### src/rtl/jericalla_sequencer_if.sv
// Handshake bundle between the host and the Jericalla sequencer:
// the instruction push port and the captured result port.
interface jericalla_sequencer_if #(
    parameter int IW = 17,
    parameter int DW = 32
);
    logic          in_valid;
    logic          in_ready;
    logic [IW-1:0] in_instr;
    logic          res_valid;
    logic          res_ready;
    logic [DW-1:0] res_data;
    logic          res_zf;

    modport master (
        output in_valid, in_instr, res_ready,
        input  in_ready, res_valid, res_data, res_zf
    );

    modport slave (
        input  in_valid, in_instr, res_ready,
        output in_ready, res_valid, res_data, res_zf
    );
endinterface

### src/rtl/jericalla_sequencer.sv
// Jericalla sequencer: buffers instructions in a FIFO, issues them one at a
// time to the datapath, waits a settle time, captures DS/zf and hands the
// result to the consumer. Can halt the stream when a captured zf is set.
module jericalla_sequencer #(
    parameter int IW     = 17,
    parameter int DW     = 32,
    parameter int DEPTH  = 8,
    parameter int SETTLE = 2
) (
    input  logic                  clk,
    input  logic                  rst_n,
    jericalla_sequencer_if.slave  bus,
    output logic [IW-1:0]         dp_instr_o,
    input  logic [DW-1:0]         dp_ds_i,
    input  logic                  dp_zf_i,
    input  logic                  halt_on_zero_i,
    input  logic                  resume_i,
    output logic                  halted_o,
    output logic                  busy_o,
    output logic [15:0]           issued_cnt_o
);

    localparam int AW = $clog2(DEPTH);
    localparam int CW = (SETTLE > 1) ? $clog2(SETTLE) : 1;
    localparam logic [CW-1:0] SETTLE_LOAD = CW'(SETTLE - 1);
    localparam logic [AW:0]   FULL_CNT    = (AW+1)'(DEPTH);

    localparam logic [2:0] ST_IDLE    = 3'd0;
    localparam logic [2:0] ST_ISSUE   = 3'd1;
    localparam logic [2:0] ST_SETTLE  = 3'd2;
    localparam logic [2:0] ST_CAPTURE = 3'd3;
    localparam logic [2:0] ST_OUT     = 3'd4;
    localparam logic [2:0] ST_HALT    = 3'd5;

    logic [IW-1:0] mem_q [DEPTH];
    logic [AW-1:0] wr_ptr_q, rd_ptr_q;
    logic [AW:0]   count_q;
    logic          push, pop, fifo_empty, fifo_full;

    logic [2:0]    state_q, state_d;
    logic [CW-1:0] cnt_q, cnt_d;
    logic [IW-1:0] dp_instr_q, dp_instr_d;
    logic          res_valid_q, res_valid_d;
    logic [DW-1:0] res_data_q, res_data_d;
    logic          res_zf_q, res_zf_d;
    logic [15:0]   issued_q, issued_d;

    assign fifo_empty = (count_q == '0);
    assign fifo_full  = (count_q == FULL_CNT);
    // The only pop happens on the IDLE->ISSUE transition.
    assign pop        = (state_q == ST_IDLE) && !fifo_empty;
    // A pop frees a slot this cycle, so a push is still taken when full.
    assign bus.in_ready = !fifo_full || pop;
    assign push         = bus.in_valid && bus.in_ready;

    // FIFO storage: contents need no reset, pointers and count define validity.
    always_ff @(posedge clk) begin
        if (push) begin
            mem_q[wr_ptr_q] <= bus.in_instr;
        end
    end

    // FIFO pointers and occupancy; power-of-two depth lets pointers wrap naturally.
    always_ff @(posedge clk or negedge rst_n) begin
        if (!rst_n) begin
            wr_ptr_q <= '0;
            rd_ptr_q <= '0;
            count_q  <= '0;
        end else begin
            if (push) wr_ptr_q <= wr_ptr_q + 1'b1;
            if (pop)  rd_ptr_q <= rd_ptr_q + 1'b1;
            case ({push, pop})
                2'b10:   count_q <= count_q + 1'b1;
                2'b01:   count_q <= count_q - 1'b1;
                default: count_q <= count_q;
            endcase
        end
    end

    // Next-state logic for the issue/settle/capture/output sequence.
    always_comb begin
        state_d     = state_q;
        cnt_d       = cnt_q;
        dp_instr_d  = dp_instr_q;
        res_valid_d = res_valid_q;
        res_data_d  = res_data_q;
        res_zf_d    = res_zf_q;
        issued_d    = issued_q;
        case (state_q)
            ST_IDLE: begin
                if (pop) begin
                    dp_instr_d = mem_q[rd_ptr_q];
                    state_d    = ST_ISSUE;
                end
            end
            ST_ISSUE: begin
                cnt_d   = SETTLE_LOAD;
                state_d = ST_SETTLE;
            end
            ST_SETTLE: begin
                if (cnt_q != '0) cnt_d = cnt_q - 1'b1;
                else             state_d = ST_CAPTURE;
            end
            ST_CAPTURE: begin
                res_data_d  = dp_ds_i;
                res_zf_d    = dp_zf_i;
                res_valid_d = 1'b1;
                issued_d    = issued_q + 16'd1;
                state_d     = ST_OUT;
            end
            ST_OUT: begin
                if (res_valid_q && bus.res_ready) begin
                    res_valid_d = 1'b0;
                    state_d     = (halt_on_zero_i && res_zf_q) ? ST_HALT : ST_IDLE;
                end
            end
            ST_HALT: begin
                if (resume_i) state_d = ST_IDLE;
            end
            default: state_d = ST_IDLE;
        endcase
    end

    // Control and result registers; reset discards any pending result at once.
    always_ff @(posedge clk or negedge rst_n) begin
        if (!rst_n) begin
            state_q     <= ST_IDLE;
            cnt_q       <= '0;
            dp_instr_q  <= '0;
            res_valid_q <= 1'b0;
            res_data_q  <= '0;
            res_zf_q    <= 1'b0;
            issued_q    <= '0;
        end else begin
            state_q     <= state_d;
            cnt_q       <= cnt_d;
            dp_instr_q  <= dp_instr_d;
            res_valid_q <= res_valid_d;
            res_data_q  <= res_data_d;
            res_zf_q    <= res_zf_d;
            issued_q    <= issued_d;
        end
    end

    assign dp_instr_o    = dp_instr_q;
    assign bus.res_valid = res_valid_q;
    assign bus.res_data  = res_data_q;
    assign bus.res_zf    = res_zf_q;
    assign halted_o      = (state_q == ST_HALT);
    assign busy_o        = (state_q != ST_IDLE) || !fifo_empty;
    assign issued_cnt_o  = issued_q;

endmodule

### src/flat_wrapper.sv
// flat-port wrapper written by rule: the top's interface ports become plain ports
module jericalla_sequencer_flat 
#(
    parameter int IW     = 17,
    parameter int DW     = 32,
    parameter int DEPTH  = 8,
    parameter int SETTLE = 2
)
  (clk, rst_n, dp_instr_o, dp_ds_i, dp_zf_i, halt_on_zero_i, resume_i, halted_o, busy_o, issued_cnt_o, bus_in_valid, bus_in_instr, bus_res_ready, bus_in_ready, bus_res_valid, bus_res_data, bus_res_zf);
  jericalla_sequencer_if #(.IW(IW), .DW(DW)) bus_i ();
  input  logic clk;
  input  logic rst_n;
  output logic [IW-1:0] dp_instr_o;
  input  logic [DW-1:0] dp_ds_i;
  input  logic dp_zf_i;
  input  logic halt_on_zero_i;
  input  logic resume_i;
  output logic halted_o;
  output logic busy_o;
  output logic [15:0] issued_cnt_o;
  input wire logic [$bits(bus_i.in_valid)-1:0] bus_in_valid;
  input wire logic [$bits(bus_i.in_instr)-1:0] bus_in_instr;
  input wire logic [$bits(bus_i.res_ready)-1:0] bus_res_ready;
  output wire logic [$bits(bus_i.in_ready)-1:0] bus_in_ready;
  output wire logic [$bits(bus_i.res_valid)-1:0] bus_res_valid;
  output wire logic [$bits(bus_i.res_data)-1:0] bus_res_data;
  output wire logic [$bits(bus_i.res_zf)-1:0] bus_res_zf;
  assign bus_i.in_valid = bus_in_valid;
  assign bus_i.in_instr = bus_in_instr;
  assign bus_i.res_ready = bus_res_ready;
  assign bus_in_ready = bus_i.in_ready;
  assign bus_res_valid = bus_i.res_valid;
  assign bus_res_data = bus_i.res_data;
  assign bus_res_zf = bus_i.res_zf;
  jericalla_sequencer #(.IW(IW), .DW(DW), .DEPTH(DEPTH), .SETTLE(SETTLE)) u_core (.clk(clk), .rst_n(rst_n), .bus(bus_i), .dp_instr_o(dp_instr_o), .dp_ds_i(dp_ds_i), .dp_zf_i(dp_zf_i), .halt_on_zero_i(halt_on_zero_i), .resume_i(resume_i), .halted_o(halted_o), .busy_o(busy_o), .issued_cnt_o(issued_cnt_o));
endmodule
### config.mk
export PLATFORM = ihp-sg13g2
export DESIGN_NAME = jericalla_sequencer_flat
export DESIGN_NICKNAME = d
export VERILOG_FILES = /design/src/rtl/jericalla_sequencer_if.sv /design/src/rtl/jericalla_sequencer.sv /design/src/flat_wrapper.sv
export SDC_FILE = /design/constraint.sdc
export NUM_CORES = 1
export LEC_CHECK = 0
export ABC_AREA = 1
export ABC_CLOCK_PERIOD_IN_PS = 1300
export BUFFER_PORTS_ARGS = -buffer_cell sg13g2_buf_4
export CORE_UTILIZATION = 52
export CTS_CLUSTER_DIAMETER = 50
export CTS_CLUSTER_SIZE = 4
export DETAILED_ROUTE_END_ITERATION = 7
export GPL_TIMING_DRIVEN = 0
export PLACE_DENSITY = 0.89
export SLEW_MARGIN = 20
export SYNTH_ARGS = -nofsm -noshare
export SYNTH_HDL_FRONTEND = slang
export SYNTH_SLANG_ARGS = --single-unit
### constraint.sdc
create_clock -name clk -period 1.3 [get_ports clk]
set_clock_uncertainty 0.05 [all_clocks]
set_input_delay 0.065 -clock clk [delete_from_list [all_inputs] [get_ports clk]]
set_output_delay 0.065 -clock clk [all_outputs]
set_load 0.005 [all_outputs]
; ---- After elaboration in Yosys (flattened, before gate mapping)
; Memories as Yosys holds them, arrays and structs flattened. A register that Yosys moved wholly into a read port is not among the register bits.
; Cells that the tools add are included.
; W data, S select, Z words.
[word_totals]
romBits = 0
latchBits = 0
in_bits = 56
memories = 1
out_inout_bits = 70
mem_bits_rw = 136
ff_bits = 64
[op_classes]
n_addsub = 6
multipliers = 0
muxes = 13
bitwise = 0
magnitude_cmp = 0
div_mod_pow = 0
eq_ne = 12
n_reduce_logical = 18
n_shift = 0
[memory_table]
columns = name, depth, word_bits, rd, rd_clocked_by_memory_dff, write_ports, line_no
row1 = u_core.mem_q, 8, 17, 1, 1, 1, jericalla_sequencer.sv:35  ; logic [IW-1:0] mem_q [DEPTH];
[ops]
columns = op, count
row1 = $pmux W3 S6, 1
row2 = $add A16 B1 Y16 const B, 1
row3 = $mux W3, 5
row4 = $pmux W4 S2, 1
row5 = $add A3 B1 Y3 const B, 2
row6 = $eq A3 B2 Y1 const B, 2
row7 = $eq A3 B3 Y1 const B, 2
row8 = $reduce_bool A2 Y1, 3
row9 = $add A4 B1 Y4 const B, 1
row10 = $eq A4 B4 Y1 const B, 1
row11 = $logic_and A1 B1 Y1, 4
row12 = $logic_not A4 Y1, 1
row13 = $mux W1, 4
row14 = $ne A2 B1 Y1 const B, 2
row15 = $ne A2 B2 Y1 const B, 2
row16 = $pmux W1 S2, 2
row17 = $reduce_and A2 Y1, 2
row18 = $reduce_and A4 Y1, 1
row19 = $sub A4 B1 Y4 const B, 1
row20 = $eq A3 B1 Y1 const B, 1
row21 = $logic_not A1 Y1, 3
row22 = $logic_not A3 Y1, 1
row23 = $reduce_bool A3 Y1, 1
row24 = $eq A2 B1 Y1 const B, 1
row25 = 3 further kinds, 4

; ---- Logic depth before layout (Yosys ltp)
[depth]
word_depth = 7
depth_mapped = 13
mapped_depth_nobuf = 12

; ---- Worst setup path after synthesis
; OpenSTA, ideal clock, no wires.
[synth_path]
kind = register to register
startpoint = reg u_core.issued_q[1] (netlist: u_core.issued_cnt_o[1])
endpoint = reg u_core.issued_q[13] (netlist: u_core.issued_cnt_o[13])
arrival_time_ps = 1249
t_required_ps = 1132
path_stages_with_launch = 9
setup_slack_ps = -117
setup_ps = 118
synth_period_minus_slack_ps = 1417
path_buffers = 0
cell_sequence = dfrbpq_1 nand2_1 nor2b_1 nand3_1 nor3_2 nand4_1 nor4_2 nand3_1 nor2b_1
[synth_between]
elab_chain_cells = 1
[synth_rtl]
columns = element, line_no
row1 = "start, declared", jericalla_sequencer.sv:46  ; logic [15:0] issued_q, issued_d;
row2 = "start signal, assigned", jericalla_sequencer.sv:141  ; issued_q <= issued_d;
row3 = $add A16 B1 Y16, jericalla_sequencer.sv:108  ; issued_d = issued_q + 16'd1;
; No other way between the ends.
; A chain may end at the register's enable or synchronous reset.

; ---- Worst setup path after layout
[layout_path]
startpoint = reg u_core.state_q[0]
endpoint = mem u_core.mem_q[3][2]
[layout_between]
elab_chain_cells = 6
[layout_rtl]
columns = element, line_no
row1 = "start, declared", jericalla_sequencer.sv:40  ; logic [2:0] state_q, state_d;
row2 = "start signal, assigned", jericalla_sequencer.sv:135  ; state_q <= state_d;
row3 = $logic_not A3 Y1, jericalla_sequencer.sv:51  ; assign pop = (state_q == ST_IDLE) && !fifo_empty;
row4 = $logic_and A1 B1 Y1, jericalla_sequencer.sv:51
row5 = $logic_or A1 B1 Y1, jericalla_sequencer.sv:53  ; assign bus.in_ready = !fifo_full || pop;
row6 = $logic_and A1 B1 Y1, jericalla_sequencer.sv:54  ; assign push = bus.in_valid && bus.in_ready;
row7 = $mux W1, jericalla_sequencer.sv:58  ; if (push) begin
row8 = $mux W1 (implied by the code), jericalla_sequencer.sv:59  ; mem_q[wr_ptr_q] <= bus.in_instr;
row9 = "end, declared", jericalla_sequencer.sv:35
; No other way between the ends.

==> impl_metrics.py <==
metrics = {
    "clock_tree": {
        "clk_pin_slew_worst_paths_ns": 0.02,
        "clock_latency_ns": 0.34,
        "cts_root_buf": "buf_8",
        "cts_buffers": 64,
        "cts_tree": "built",
        "ctsHtreeMaxLevel": 3,
        "clockBufferDepth": 3,
        "cts_sinks": 217,
    },
    "placement": {
        "place_congestion": 0.590,
        "portBuffers": 125,
        "hpwl_mm": 30.8,
        "place_area_sq_um": 20600,
        "dp_worst_setup_slack_ns": -0.683,
    },
    "route": {
        "wl_per_cell_um": 48.0,
        "drt-pass1-iter-count": 5,
        "vias": 11350,
        "via_per_inst": 7.52,
        "drc_errors": 0,
        "final_antenna_net_count": 0,
        "wirelength_mm": 72.5,
        "drtIter0Drc": 1846,
    },
    "synthesis": {
        "ys_ff_latch": 217,
        "synth_top_area_share_pct": 61.4,
        "syn_inst": 979,
        "ys_types": 26,
        "ys.flop_type": "dfrbpq_1",
        "synth_mux_area_share_pct": 3.46,
        "synthSimpleGateAreaFrac_pct": 17.6,
        "synth.avg_cell_area_sq_um": 17.7,
        "synth_commonest_cells": "217 x dfrbpq_1, 182 x nand2_1, 168 x o21ai_1",
        "ys_top_cells_by_area": "dfrbpq_1 61%, o21ai_1 8.8%, nand2_1 7.6%",
        "synth_comb_area_leader": "simple AND/OR/NAND/NOR gates",
        "synth_most_common_cell": "dfrbpq_1",
        "synth-seq-area-share_pct": 61.4,
        "yosysTopAreaCell": "dfrbpq_1",
        "yosys_warnings": 1,
        "synth_xor_area_share_pct": 1.34,
        "synth_compound_area_share_pct": 11.6,
        "synth_area_sq_um": 17300,
    },
    "worst_setup_path": {
        "r2r_end": "u_core.mem_q[3][2]",
        "path_class": "reg2reg",
        "worstSetupEndpointType": "flip-flop",
        "cp.required_ns": 1.43,
        "cp_max_fo": 7,
        "reg2reg_from": "u_core.state_q[0]",
        "start_kind": "flip-flop",
        "ff2ff_setup_slack_ns": -0.47,
        "rr_worst_depth": 13,
        "cp_data_arrival_time_ns": 1.90,
    },
    "cells_and_area": {
        "finalNetCount": 1559,
        "utilization_pct": 86.1,
        "drive_above_1_share_pct": 29.5,
        "post-route-cell-area_sq_um": 27800,
        "antenna_cells": 0,
        "syn_to_final_growth_pct": 60.9,
    },
    "sta": {
        "report.final.hold_viol_count": 0,
        "worstMarginPinSlew_ns": 0.340,
        "setup_viol": 189,
        "final_max_slew_viol_count": 0,
        "setup_ws_ns": -0.472,
        "min_period_ns": 1.77,
        "relSlewSlack_pct": 86.4,
        "whs_ns": 0.0369,
        "rsz0062_at_grt": "true",
        "max_freq_mhz": 564,
        "drv_fanout": 0,
        "period_share_pct": 136,
    },
    "min_path": {
        "whs_path_depth": 3,
        "min_to": "u_core.mem_q[1][10]",
        "hp-class": "in2reg",
        "hp-start": "bus_in_instr[10]",
    },
    "pwr": {
        "max-vdd-ir-drop_mv": 23.3,
        "p_total_mw": 27.8,
        "p_leak_nw": 658,
        "power_density_nw_per_um2": 1000,
    },
    "run_status": {
        "violations": "negative setup slack",
        "status": "complete, but fails checks",
    },
    "die": {
        "coreArea_sq_um": 32300,
        "die_area_sq_um": 47300,
        "taps": 0,
        "io_pins": 126,
        "die_y_um": 217,
        "rows": 47,
        "dieWidth_um": 217,
        "initial_utilization_pct": 53.5,
    },
    "global_routing": {
        "grt_pass1_wl_mm": 89.7,
        "grt_overflow": 0,
        "antenna_found_initial": 0,
        "grt_usage_pct": 17.4,
        "grt_max_degree": 9,
        "grt_pass1_vias": 10041,
    },
    "run": {
        "maxCapViolCount": 0,
    },
}
state kept, by name, summed over array words and instances, names as in the netlist:
register and count:
u_core.state_q 3, u_core.mem_q 136, u_core.bus.res_zf 1, u_core.bus.res_data 32, u_core.issued_cnt_o 16, u_core.rd_ptr_q 3
u_core.wr_ptr_q 3, u_core.count_q 4, u_core.bus.res_valid 1, u_core.cnt_q 1, u_core.dp_instr_o 17
worst max-delay path by stage:
stage	depth (start not counted)	from	to
finish	13	u_core.state_q[0]	u_core.mem_q[3][2]
CTS	12	u_core.state_q[1]	u_core.mem_q[4][1]
detailed placement	11	u_core.state_q[1]	u_core.dp_instr_o[16]
global route	13	u_core.state_q[1]	u_core.mem_q[3][3]
global placement	9	u_core.state_q[0]	u_core.dp_instr_o[8]
floorplan	8	u_core.issued_cnt_o[0]	u_core.issued_cnt_o[13]
area by class of cell:
type	instances	area, sq um
multi-input combinational	637	6220
sequential	217	10600
clock buffer	71	2800
timing repair buffer	328	5370
fill	764	4480
buffer	56	1440
inverter	63	370
clock inverter	2	12.7
tie	136	987
kinds of logic (layout without fill, tap and decap cells):
kind of cell	Yosys count	count (layout)
flip-flops	217	217
other	1	136
buffers and inverters	124	520
XOR/XNOR	16	16
AO/OA/AOI/OAI	216	216
AND/OR/NAND/NOR	372	372
multiplexers	33	33
per-layer routing:
metal   wire [um]  vias to the layer above  track usage (%)
Metal1          -                     4386                -
Metal2      30800                     5440             46.4
Metal3      25600                     1454             21.6
Metal4      15900                       70             5.27
Metal5        268                        -           0.0146
worst max-delay path, cell delays in order, from the launching register on:
cell	delay [ns]
dfrbpq_2	0.20
buf_2	0.09
nor2_2	0.08
inv_2	0.06
nor2_2	0.09
nand3b_1	0.13
nand2_2	0.11
nor2b_2	0.16
nand2_2	0.15
buf_2	0.13
buf_8	0.08
buf_16	0.08
buf_1	0.08
o21ai_1	0.12
stage by stage:
step,cells,setup TNS [ns]
final,1510,-58.86
after global routing,1510,-68.41
after CTS,1487,-17.30
after detailed placement,1303,-64.86
after global placement,1239,-33.67
after floorplan,1114,-0.267
where the power goes:
group / switching (mW) / total [mW] / internal, mW
combinational: 2.65 / 5.19 / 2.54
sequential: 1.04 / 12.8 / 11.7
clock: 3.11 / 9.87 / 6.76
cell usage in the layout, fill, tap and decap left out, drive strengths merged:
master,instances
a21o,1
a21oi,37
a221oi,6
a22oi,4
and2,1
and3,1
buf,418
dfrbpq,217
dlygate4sd3,37
inv,65
mux2,33
nand2,183
nand2b,59
nand3,82
nand3b,1
nand4,4
nor2,25
nor2b,8
nor3,7
nor4,1
o21ai,168
tiehi,136
xnor2,13
xor2,3
timing repair:
action                                  in CTS  in global routing
endpoints found under the hold margin       37                  1
hold buffers                                36                  1
setup buffers                               83                 32
resized for setup                          363                 61
pin swaps                                   34                 26
cloned                                       0                  0
endpoints found under the setup margin     194                205
Power figures use the tool's default switching activity.
